$ cat src/rtl/sys_if.sv
// sys_if -- memory request bus between the read-modify-write engine and memory.
//   addr : word address of the current request (engine -> memory)
//   dout : write data, valid while req=1 and wr=1 (engine -> memory)
//   req  : request, held high until acknowledged (engine -> memory)
//   wr   : request type, 1=write 0=read (engine -> memory)
//   din  : read data, valid with rdy during a read (memory -> engine)
//   rdy  : one-cycle acknowledge (memory -> engine)
interface sys_if;
  logic [63:0] addr;
  logic [63:0] din;
  logic [63:0] dout;
  logic        req;
  logic        wr;
  logic        rdy;

  modport master (output addr, output dout, output req, output wr,
                  input  din,  input  rdy);
  modport slave  (input  addr, input  dout, input  req, input  wr,
                  output din,  output rdy);
endinterface

$ cat src/rtl/sys.sv
// sys -- random-access read-modify-write engine.
// Repeatedly reads the word at a pseudo-random address (LFSR state masked by
// range) and writes back that word plus one.
//   clk          : clock, rising edge
//   rst          : synchronous active-high reset
//   m            : memory bus (sys_if master side)
//   seed0..seed3 : LFSR seed {seed3,seed2,seed1,seed0}, loaded during reset
//   range        : address mask, static during operation
module sys (
  input  logic        clk,
  input  logic        rst,
  sys_if.master       m,
  input  logic [15:0] seed0,
  input  logic [15:0] seed1,
  input  logic [15:0] seed2,
  input  logic [15:0] seed3,
  input  logic [63:0] range
);

  localparam logic [1:0] IDLE   = 2'd0;
  localparam logic [1:0] RD_REQ = 2'd1;
  localparam logic [1:0] WR_REQ = 2'd2;
  localparam logic [1:0] NEXT   = 2'd3;

  // Galois feedback mask for x^64+x^63+x^61+x^60+1 (right-shifting form).
  localparam logic [63:0] TAPS = 64'hD800_0000_0000_0000;

  function automatic logic [63:0] lfsr_step(input logic [63:0] s);
    lfsr_step = (s >> 1) ^ (s[0] ? TAPS : 64'h0);
  endfunction

  logic [63:0] seed_s;
  logic [63:0] seed_load_s;
  logic [1:0]  state_r;
  logic [63:0] lfsr_r;
  logic [63:0] addr_r;
  logic [63:0] data_r;   // captured read word, kept already incremented
  logic        req_r;
  logic        wr_r;

  assign seed_s = {seed3, seed2, seed1, seed0};

  // Seed substitution: an all-zero LFSR would lock up, so load 1 instead.
  always_comb begin
    seed_load_s = seed_s;
    if (seed_s == 64'h0) begin
      seed_load_s = 64'h1;
    end else begin
      seed_load_s = seed_s;
    end
  end

  assign m.addr = addr_r;
  assign m.dout = data_r;
  assign m.req  = req_r;
  assign m.wr   = wr_r;

  // Engine state machine; all bus outputs change only on state transitions.
  always_ff @(posedge clk) begin
    if (rst) begin
      state_r <= IDLE;
      lfsr_r  <= seed_load_s;
      addr_r  <= 64'h0;
      data_r  <= 64'h0;
      req_r   <= 1'b0;
      wr_r    <= 1'b0;
    end else begin
      case (state_r)
        IDLE, NEXT: begin
          // lfsr_r already holds the address source for this update
          state_r <= RD_REQ;
          addr_r  <= lfsr_r & range;
          req_r   <= 1'b1;
          wr_r    <= 1'b0;
        end
        RD_REQ: begin
          if (m.rdy) begin
            data_r  <= m.din + 64'd1;  // wraps modulo 2^64
            wr_r    <= 1'b1;
            state_r <= WR_REQ;
          end
        end
        WR_REQ: begin
          if (m.rdy) begin
            lfsr_r  <= lfsr_step(lfsr_r);
            req_r   <= 1'b0;
            wr_r    <= 1'b0;
            state_r <= NEXT;
          end
        end
        default: begin
          state_r <= IDLE;
          req_r   <= 1'b0;
          wr_r    <= 1'b0;
        end
      endcase
    end
  end

endmodule

$ cat src/flat_wrapper.sv
// flat-port wrapper written by rule: the top's interface ports become plain ports
module sys_flat 
  (clk, rst, seed0, seed1, seed2, seed3, range, m_addr, m_dout, m_req, m_wr, m_din, m_rdy);
  sys_if m_i ();
  input  logic clk;
  input  logic rst;
  input  logic [15:0] seed0;
  input  logic [15:0] seed1;
  input  logic [15:0] seed2;
  input  logic [15:0] seed3;
  input  logic [63:0] range;
  output wire logic [$bits(m_i.addr)-1:0] m_addr;
  output wire logic [$bits(m_i.dout)-1:0] m_dout;
  output wire logic [$bits(m_i.req)-1:0] m_req;
  output wire logic [$bits(m_i.wr)-1:0] m_wr;
  input wire logic [$bits(m_i.din)-1:0] m_din;
  input wire logic [$bits(m_i.rdy)-1:0] m_rdy;
  assign m_addr = m_i.addr;
  assign m_dout = m_i.dout;
  assign m_req = m_i.req;
  assign m_wr = m_i.wr;
  assign m_i.din = m_din;
  assign m_i.rdy = m_rdy;
  sys u_core (.clk(clk), .rst(rst), .m(m_i), .seed0(seed0), .seed1(seed1), .seed2(seed2), .seed3(seed3), .range(range));
endmodule
$ cat config.mk
export PLATFORM = asap7
export DESIGN_NAME = sys_flat
export DESIGN_NICKNAME = d
export VERILOG_FILES = /design/src/rtl/sys_if.sv /design/src/rtl/sys.sv /design/src/flat_wrapper.sv
export SDC_FILE = /design/constraint.sdc
export NUM_CORES = 1
export LEC_CHECK = 0
export BUFFER_PORTS_ARGS = -buffer_cell BUFx4_ASAP7_75t_R
export CORE_MARGIN = 1.5
export CORE_UTILIZATION = 25
export CORNER = TC
export DETAILED_ROUTE_END_ITERATION = 12
export HOLD_SLACK_MARGIN = 6.0
export PLACE_DENSITY = 0.51
export SLEW_MARGIN = 20
export SYNTH_ARGS = -nofsm -noshare
export SYNTH_HDL_FRONTEND = slang
export SYNTH_SLANG_ARGS = --single-unit
$ cat constraint.sdc
# times in ps, capacitances in fF
create_clock -name clk -period 353 [get_ports clk]
set_input_delay 70.6 -clock clk [delete_from_list [all_inputs] [get_ports clk]]
set_output_delay 70.6 -clock clk [all_outputs]
set_load 3 [all_outputs]
$ cat asap7_excerpts/config.mk
# Excerpt of asap7/config.mk
# The design's config.mk overrides what is set with ?=.
export DONT_USE_CELLS          = *x1p*_ASAP7* *xp*_ASAP7*
export DONT_USE_CELLS          += SDF* ICG*
export IO_PLACER_H             ?= M4
export IO_PLACER_V             ?= M5
export PLACE_DENSITY ?= 0.60
export MIN_ROUTING_LAYER       ?= M2
export MIN_CLK_ROUTING_LAYER   ?= M4
export MAX_ROUTING_LAYER       ?= M7
$ cat asap7_excerpts/tech.lef
# Excerpt of asap7/lef/asap7_tech_1x_201209.lef
LAYER M1
  TYPE ROUTING ;
  DIRECTION VERTICAL ;
  PITCH 0.036 ;
  WIDTH 0.018 ;
END M1
LAYER M2
  TYPE ROUTING ;
  DIRECTION HORIZONTAL ;
  WIDTH 0.018 ;
  PITCH 0.045 0.036 ;
END M2
LAYER M3
  TYPE ROUTING ;
  DIRECTION VERTICAL ;
  PITCH 0.036 ;
  WIDTH 0.018 ;
END M3
LAYER M4
  TYPE ROUTING ;
  DIRECTION HORIZONTAL ;
  PITCH 0.048 ;
  WIDTH 0.024 ;
END M4
LAYER M5
  TYPE ROUTING ;
  DIRECTION VERTICAL ;
  PITCH 0.048 ;
  WIDTH 0.024 ;
END M5
LAYER M6
  TYPE ROUTING ;
  DIRECTION HORIZONTAL ;
  PITCH 0.064 ;
  WIDTH 0.032 ;
END M6
LAYER M7
  TYPE ROUTING ;
  DIRECTION VERTICAL ;
  PITCH 0.064 ;
  WIDTH 0.032 ;
  TYPE ROUTING ;
  DIRECTION VERTICAL ;
END M7
# Excerpt of asap7/lef/asap7sc7p5t_28_R_1x_220121a.lef
SITE asap7sc7p5t
  CLASS CORE ;
  SIZE 0.054 BY 0.270 ;
END asap7sc7p5t
$ cat asap7_excerpts/setRC.tcl
# Excerpt of asap7/setRC.tcl
# kohm/um and fF/um, for estimates until the routed wires are extracted.
set_layer_rc -layer M2 -resistance 4.62311E-02 -capacitance 1.84542E-01
set_layer_rc -layer M3 -resistance 3.63251E-02 -capacitance 1.53955E-01
set_layer_rc -layer M4 -resistance 2.03083E-02 -capacitance 1.89434E-01
set_layer_rc -layer M5 -resistance 1.93005E-02 -capacitance 1.71593E-01
set_layer_rc -layer M6 -resistance 1.18619E-02 -capacitance 1.76146E-01
set_layer_rc -layer M7 -resistance 1.25311E-02 -capacitance 1.47030E-01
set_wire_rc -signal -resistance 3.23151E-02 -capacitance 1.73323E-01
set_wire_rc -clock -resistance 5.13971E-02 -capacitance 1.44549E-01
$ cat asap7_excerpts/cells.lib
/* Excerpt of the cell library that the flow read, with its values unchanged. It holds, for a
   selection of cell families, the type with the most instances after synthesis. Some cells of the
   worst setup path after layout are included. Delay tables are given for some arcs of that path,
   cut to the rows and columns near its slews and loads. Of an arc's conditions, only those that set
   its delay on the path are kept. Units and nominal conditions, the same in each file, are given
   once. Everything else is left out. */
/* asap7/lib/NLDM/asap7sc7p5t_INVBUF_RVT_TT_nldm_220122.lib.gz */
library (asap7sc7p5t_INVBUF_RVT_TT_nldm_211120) {
  delay_model : table_lookup;
  capacitive_load_unit (1,ff);
  leakage_power_unit : "1pW";
  time_unit : "1ps";
  voltage_unit : "1V";
  input_threshold_pct_fall : 50;
  input_threshold_pct_rise : 50;
  nom_temperature : 25;
  nom_voltage : 0.7;
  output_threshold_pct_fall : 50;
  output_threshold_pct_rise : 50;
  slew_lower_threshold_pct_fall : 10;
  slew_lower_threshold_pct_rise : 10;
  slew_upper_threshold_pct_fall : 90;
  slew_upper_threshold_pct_rise : 90;
  operating_conditions (PVT_0P7V_25C) {
    process : 1;
    temperature : 25;
    voltage : 0.7;
  }
  lu_table_template (delay_template_7x7_x1) {
    variable_1 : input_net_transition;
    variable_2 : total_output_net_capacitance;
  }
  cell (BUFx3_ASAP7_75t_R) {
    area : 0.08748;
    pin (Y) {
      direction : output;
      function : "A";
      timing () {
        related_pin : "A";
        timing_sense : positive_unate;
        timing_type : combinational;
        cell_fall (delay_template_7x7_x1) {
          index_1 ("80, 160, 320");
          index_2 ("5.76, 11.52, 23.04");
          values ( \
            "43.3931, 50.3196, 63.009", \
            "55.7983, 62.9923, 75.8811", \
            "72.6856, 80.5673, 93.6845" \
          );
        }
      }
    }
    pin (A) {
      direction : input;
      capacitance : 0.62959;
    }
  }
  cell (INVx1_ASAP7_75t_R) {
    area : 0.04374;
    leakage_power () {
      value : 51.1588;
    }
    pin (Y) {
      direction : output;
      function : "!A";
      timing () {
        related_pin : "A";
        timing_sense : negative_unate;
        timing_type : combinational;
        cell_fall (delay_template_7x7_x1) {
          index_1 ("40, 80, 160");
          index_2 ("1.44, 2.88");
          values ( \
            "17.8226, 24.5832", \
            "23.7179, 33.1966", \
            "31.2389, 44.3655" \
          );
        }
      }
    }
    pin (A) {
      direction : input;
      capacitance : 0.619928;
    }
  }
}
/* asap7/lib/NLDM/asap7sc7p5t_OA_RVT_TT_nldm_211120.lib.gz */
library (asap7sc7p5t_OA_RVT_TT_nldm_211120) {
  lu_table_template (delay_template_7x7_x1) {
    variable_1 : input_net_transition;
    variable_2 : total_output_net_capacitance;
  }
  cell (OA211x2_ASAP7_75t_R) {
    area : 0.11664;
    pin (Y) {
      direction : output;
      function : "(A1 * B * C) + (A2 * B * C)";
      timing () {
        related_pin : "B";
        timing_sense : positive_unate;
        timing_type : combinational;
        when : "(A1 * !A2 * C)";
        cell_rise (delay_template_7x7_x1) {
          index_1 ("10, 20");
          index_2 ("1.44, 2.88, 5.76");
          values ( \
            "28.1596, 32.3016, 39.224", \
            "30.5514, 34.6914, 41.607" \
          );
        }
      }
    }
    pin (A1) {
      direction : input;
      capacitance : 0.488092;
    }
    pin (A2) {
      direction : input;
      capacitance : 0.516908;
    }
    pin (B) {
      direction : input;
      capacitance : 0.393812;
    }
    pin (C) {
      direction : input;
      capacitance : 0.404454;
    }
  }
}
/* asap7/lib/NLDM/asap7sc7p5t_SEQ_RVT_TT_nldm_220123.lib */
library (asap7sc7p5t_SEQ_RVT_TT_nldm_220123) {
  lu_table_template (delay_template_7x7) {
    variable_1 : input_net_transition;
    variable_2 : total_output_net_capacitance;
  }
  cell (DFFHQNx1_ASAP7_75t_R) {
    area : 0.2916;
    leakage_power () {
      value : 229.737;
    }
    pin (QN) {
      direction : output;
      function : "IQN";
      timing () {
        related_pin : "CLK";
        timing_sense : non_unate;
        timing_type : rising_edge;
        cell_rise (delay_template_7x7) {
          index_1 ("10, 20");
          index_2 ("2.88, 5.76, 11.52");
          values ( \
            "61.4278, 74.7336, 98.3684", \
            "64.6866, 77.9935, 101.628" \
          );
        }
      }
    }
    pin (CLK) {
      direction : input;
      capacitance : 0.474736;
    }
    pin (D) {
      direction : input;
      capacitance : 0.558822;
    }
    ff (IQN,IQNN) {
      clocked_on : "CLK";
      next_state : "!D";
    }
  }
}
/* asap7/lib/NLDM/asap7sc7p5t_SIMPLE_RVT_TT_nldm_211120.lib.gz */
library (asap7sc7p5t_SIMPLE_RVT_TT_nldm_211120) {
  lu_table_template (delay_template_7x7_x1) {
    variable_1 : input_net_transition;
    variable_2 : total_output_net_capacitance;
  }
  cell (AND3x1_ASAP7_75t_R) {
    area : 0.08748;
    leakage_power () {
      value : 100.76;
    }
    pin (Y) {
      direction : output;
      function : "(A * B * C)";
    }
    pin (A) {
      direction : input;
      capacitance : 0.589755;
    }
    pin (B) {
      direction : input;
      capacitance : 0.553015;
    }
    pin (C) {
      direction : input;
      capacitance : 0.55229;
    }
  }
  cell (NAND2x1_ASAP7_75t_R) {
    area : 0.08748;
    pin (Y) {
      direction : output;
      function : "(!A) + (!B)";
      timing () {
        related_pin : "B";
        timing_sense : negative_unate;
        timing_type : combinational;
        cell_rise (delay_template_7x7_x1) {
          index_1 ("40, 80");
          index_2 ("0.72, 1.44, 2.88");
          values ( \
            "17.7759, 22.5123, 29.8862", \
            "24.1527, 30.6965, 40.686" \
          );
        }
      }
    }
    pin (A) {
      direction : input;
      capacitance : 0.990183;
    }
    pin (B) {
      direction : input;
      capacitance : 0.990331;
    }
  }
}
== After elaboration in Yosys (flattened, before gate mapping) ==
Index checks and enable logic that the tools add are counted.

* Bits in registers: 196
* Bits of input ports: 195
* Word-level logic and storage cells: 36

* $add $sub $neg: 1
* Equality and inequality tests: 5
* Muxes and demuxes: 12
* Bitwise operators: 2
* Reductions and logical operators: 10

{| class="wikitable"
|+ Operators with widths
! operator !! count
|-
| 2-to-1 mux 64 bit || 5
|-
| adder 64 x 1 -> 64 bit (second input constant) || 1
|-
| AND 64 bit || 1
|-
| zero test 64 bit || 1
|-
| XOR 63 x 64 -> 64 bit || 1
|-
| AND reduction 2 bit || 4
|-
| one-hot mux 2 bit (3 select lines) || 1
|-
| nonzero test 2 bit || 3
|-
| equality test 2 bit (second input constant) || 2
|-
| 2-to-1 mux 2 bit || 2
|-
| != test 2 bit (second input constant) || 2
|-
| one-hot mux 1 bit (3 select lines) || 1
|-
| equality test 2 x 1 -> 1 bit (second input constant) || 1
|-
| zero test 2 bit || 1
|-
| 2-to-1 mux 1 bit || 2
|-
| one-hot mux 1 bit (2 select lines) || 1
|-
| OR reduction 2 bit || 1
|}

== Logic depth before layout (Yosys ltp) ==
* Word-level depth: 5
* Mapped depth: 8

== Worst setup path after synthesis ==
OpenSTA, ideal clock, no wires.

* Path kind: input -> register
* Start point: in m_din[3]
* End point: reg u_core.data_r[46] (netlist: u_core.m.dout[46])
* Setup time: 19.6 ps
* Arrival time: 283.3 ps
* Path slack: 50.1 ps
* Stages: 6
* Path through: BUFx4f > AND3x4 > AND4x1 > AND5x1 > AND5x1 > AO211x2

* Word-level cells in the longest chain between the ends: 1

{| class="wikitable"
|+ RTL lines
! what !! line !! RTL
|-
| start: declaration || flat_wrapper.sv:16 || <nowiki>input wire logic [$bits(m_i.din)-1:0] m_din;</nowiki>
|-
| adder 64 x 1 -> 64 bit || sys.sv:78 || <nowiki>data_r <= m.din + 64'd1;</nowiki>
|-
| end signal: assignment || sys.sv:78 ||
|-
| end: declaration || sys.sv:37 || <nowiki>logic [63:0] data_r;</nowiki>
|}

No other way between the ends.
A chain may end at the register's enable or synchronous reset.

== Final worst setup path ==
* Start point: reg u_core.state_r[0]
* End point: reg u_core.lfsr_r[31]

* Word-level cells in the longest chain between the ends: 3

{| class="wikitable"
|+ RTL lines
! what !! line !! RTL
|-
| start: declaration || sys.sv:34 || <nowiki>logic [1:0] state_r;</nowiki>
|-
| start signal: assignment || sys.sv:61 || <nowiki>state_r <= IDLE;</nowiki>
|-
| start signal: assignment || sys.sv:71 || <nowiki>state_r <= RD_REQ;</nowiki>
|-
| start signal: assignment || sys.sv:80 || <nowiki>state_r <= WR_REQ;</nowiki>
|-
| equality test 2 bit || sys.sv:68 || <nowiki>case (state_r)</nowiki>
|-
| nonzero test 2 bit (no source line) || n/a ||
|-
| AND reduction 2 bit (no source line) || n/a ||
|-
| end signal: assignment || sys.sv:62 || <nowiki>lfsr_r <= seed_load_s;</nowiki>
|-
| end signal: assignment || sys.sv:85 || <nowiki>lfsr_r <= lfsr_step(lfsr_r);</nowiki>
|-
| end: declaration || sys.sv:35 || <nowiki>logic [63:0] lfsr_r;</nowiki>
|}

No other way between the ends.

== Cells and area after synthesis, for the excerpt's cell types ==
{| class="wikitable"
|+ Instances and area
! library cell !! count !! area of all instances (um^2)
|-
| INVx1 || 210 || 9.185
|-
| DFFHQNx1 || 196 || 57.154
|-
| AND3x1 || 112 || 9.798
|-
| NAND2x1 || 90 || 7.873
|-
| OA211x2 || 86 || 10.031
|-
| BUFx3 || 2 || 0.175
|-
| types not in the excerpt (28) || 572 || 59.880
|-
| total || 1268 || 154.096
|}

== Slew, load and delay along the final worst setup path ==
Extracted parasitics: loads include the wires, and delays are computed at the effective capacitance, not at the whole load.

* Path kind: register -> register
* Launch clock arrival: 79.6 ps

{| class="wikitable"
|+ Arcs
! library cell !! arc !! transitions !! wire delay to the input (ps) !! input transition (ps) !! fanout !! output load (fF) !! cell delay (ps) !! arrival at the output (ps)
|-
| DFFHQNx1 || CLK -> QN || rise -> rise || 0.0 || 13.7 || 7 || 5.43 || 74.1 || 153.8
|-
| INVx1 || A -> Y || rise -> fall || 0.6 || 59.9 || 3 || 1.88 || 23.2 || 177.6
|-
| OR3x1 || B -> Y || fall -> fall || 0.1 || 26.9 || 11 || 13.26 || 75.1 || 252.8
|-
| BUFx3 || A -> Y || fall -> fall || 3.9 || 102.6 || 18 || 16.18 || 56.7 || 313.4
|-
| NAND2x1 || B -> Y || fall -> rise || 5.1 || 49.1 || 1 || 0.55 || 18.0 || 336.5
|-
| OA211x2 || B -> Y || rise -> rise || 0.0 || 18.8 || 1 || 0.62 || 27.9 || 364.5
|-
| AO21x1 || B -> Y || rise -> rise || 0.0 || 12.4 || 1 || 0.83 || 16.7 || 381.2
|}

* Arrival time: 381.3 ps
* Required time: 419.1 ps
* Path slack: 37.8 ps

==> results_dict.tcl <==
set metrics [dict create \
    final_core_utilization_pct 32.7 \
    max-slew-margin-rel_pct 40.0 \
    instances_no_fill 1763 \
    syn-num-nets 1463 \
    max_clock_freq_ghz 3.17 \
    synth_simple_gate_area_share_pct 27.3 \
    yosys.area.top_type "DFFHQNx1" \
    r2r_end "u_core.lfsr_r[31]" \
    track_usage_pct 7.62 \
    p_seq_share_pct 40.8 \
    swShare_pct 28.8 \
    finalNetCount 1763 \
    synth_area_leaders "DFFHQNx1 (37%), OA211x2 (6.5%), AND3x1 (6.4%)" \
    ant_nets 0 \
    syn2layout_area_growth_pct 29.2 \
    cts_resized 0 \
    grt-ovfl-total 0 \
    grt_max_degree 104 \
    synth_comb_area_leader "simple AND/OR/NAND/NOR gates" \
    cts_tree "built" \
    pwr-share-clk_pct 36.7 \
    yosys.area_share.adder_pct 0 \
    yosysMostFrequentCell "INVx1" \
    drtIter0Drc 213 \
    final.min_clock_period_ps 315 \
    fin_hold_ws_ps 14.2 \
    drc 0 \
    numCtsBuffers 17 \
    core.rowCount 91 \
    yosys_warnings 1 \
    syn_inst 1268 \
    async_flop_share_pct 0 \
    yosys.area_share.xor_xnor_pct 4.80 \
    htreeDepth 4 \
    synthTopCellsByCount "INVx1 (210), DFFHQNx1 (196), AND3x1 (112)" \
    fillCellCount 2884 \
    via_per_inst 7.28 \
    ir_drop_mv 3.44 \
    gp_congestion 0.569 \
    drv_cap 0 \
    power.leakage_nw 190 \
    critical_path.max_fanout 18 \
    synth_compound_area_share_pct 21.1 \
    dieArea_um2 774 \
    syn_avg_cell_area_um2 0.122 \
    routedWlPerCell_um 2.86 \
    yosys_most_used_dff "DFFHQNx1" \
    p_comb_share_pct 22.5 \
    clkTransAtPathRegs_ps 15 \
    hold_buffers 0 \
    rsz0062_at_grt "no" \
    criticalPathCategory "reg2reg" \
    worstHoldEndpoint "u_core.lfsr_r[9]" \
    vias 12800 \
    synth_top_area_share_pct 37.1 \
    clock_sink_count 196 \
    cts_setup_buffers 0 \
    clockRootBuffer "BUFx8" \
    ctsLongestPathBuffers 2 \
    finalInstanceArea_um2 199 \
    core_area_um2 609 \
    drv_slew 0 \
    hold_depth 2 \
    endpoint_kind "flop" \
    drt_first_pass_iters 4 \
    hold_viol_final 0 \
    io_pins 325 \
    dpl.cell_count 1731 \
    timing.final.crit_share_pct 89.3 \
    totalWireLength_mm 5.03 \
    r2r-start "u_core.state_r[0]" \
    fin_tns_setup_ps 0 \
    setup_violations 0 \
    status "complete, no violations" \
    ys_seq_area_share_pct 37.1 \
    rrSetupSlack_ps 38 \
    placed_cell_area_um2 191 \
    cell_internal_pwr_mw 1.32 \
    grt_pass1_wl_mm 7.16 \
    netSwitchingPower_uw 535 \
    worstHoldPathType "in2reg" \
    r2r_cells 6 \
    die_y_um 27.8 \
    synthDistinctLibCells 34 \
    first_global_vias 11800 \
    drive_gt1_share_pct 43.9 \
    synth.ff_latch_count 196 \
    fin_worst_skew_ps 7.84 \
    syn_area_um2 154 \
    cp_data_arrival_time_ps 381 \
    startpoint_type "flop" \
    min_from "seed0[9]" \
    tightest_slew_ps 192 \
    crit_required_ps 419 \
    diodes 0 \
    io_buffers 324 \
    initial_core_util_pct 25.3 \
    powerDensity_nw_per_um2 9330 \
    die_width_um 27.8 \
    clk_latency_ps 85 \
    place_hpwl_mm 3.91 \
]
## metal layers
metal  share of wire, %  wire length (um)  GRT usage [%]  up-vias
M1                    -                 -              -     4943
M2                   39              1940           16.6     6894
M3                   44              2210           14.2      819
M4                   13               647           4.18      169
M5                  4.6               233           2.55        2
M6                    0                 0              0        0
M7                    0                 0              0        -
## metrics by stage
step	setup slack (ps)	power [mW]
floorplan	50.1	1.03
global placement	21.0	1.20
detailed placement	19.9	1.20
CTS	40.2	1.88
global route	25.2	1.91
finish	37.8	1.86
## placed cells by master (no fill, tap or decap), types with 2 or more instances in the layout
cell          synthesis  routed
AND2x2               85      85
CKINVDCx8             0       2
AO21x1               96      96
XOR2x2               11      11
DFFHQNx1            196     196
OA211x2              86      86
INVx1               210     209
BUFx4                 0     324
AND5x1               34      34
OA21x2               73      73
OR3x1                12      12
BUFx3                 2      23
BUFx16f               0      16
OA31x2                4       4
AND5x2                4       4
AND4x1               57      57
AND3x1              112     112
CKINVDCx5p33          0       2
AO221x1               2       2
NOR2x1                9       9
OR5x1                 8       8
XNOR2x2              34      34
BUFx10                0       6
NOR3x1                4       4
NAND2x1              90      90
INVx5                 0       2
INVx3                 0       2
BUFx6f                1       8
NAND3x1               7       7
AOI211x1              7       7
OR4x1                10      10
CKINVDCx6p67          0       2
AOI21x1              32      32
## final cells by class
class | count | area (um2) | share of cell area [%]
clock inverters | 11 | 2.45 | 1.23
clock buffers | 21 | 5.90 | 2.97
inverters | 210 | 9.23 | 4.64
repair buffers | 359 | 37.1 | 18.6
well taps | 182 | 5.31 | 2.67
flip-flops and latches | 196 | 57.2 | 28.7
multi-input cells | 784 | 81.9 | 41.2
## power groups by stage
stage / clock network [mW] / logic, mW / registers, mW
finish: 0.682 / 0.418 / 0.758
global route: 0.715 / 0.438 / 0.759
CTS: 0.697 / 0.422 / 0.758
detailed placement: 0 / 0.420 / 0.778
global placement: 0 / 0.419 / 0.778
floorplan: 0 / 0.259 / 0.774
## critical path, stage by stage, from the launching register on
cell and delay (ps):
DFFHQNx1 74, INVx1 23, OR3x1 75, BUFx3 57
NAND2x1 18, OA211x2 28, AO21x1 17
## registers in the layout, summed over array words and instances (netlist names)
name	cells
u_core.m.dout	64
u_core.m.req	1
u_core.m.wr	1
u_core.state_r	2
u_core.lfsr_r	64
u_core.m.addr	64
## worst max-delay path by stage
stage | endpoint | from | cells past startpoint
global placement | u_core.m.dout[46] | m_din[33] | 6
detailed placement | u_core.m.dout[46] | m_din[33] | 6
CTS | u_core.lfsr_r[31] | u_core.state_r[0] | 6
global route | u_core.lfsr_r[30] | u_core.state_r[0] | 6
floorplan | u_core.m.dout[46] | m_din[3] | 6
finish | u_core.lfsr_r[31] | u_core.state_r[0] | 6
## kinds of logic after synthesis
kind of cell | after synthesis
simple gates | 435
compound gates | 303
buf+inv | 288
flops | 196
xor+xnor | 46
No activity file was read; power rests on OpenSTA's default activity.
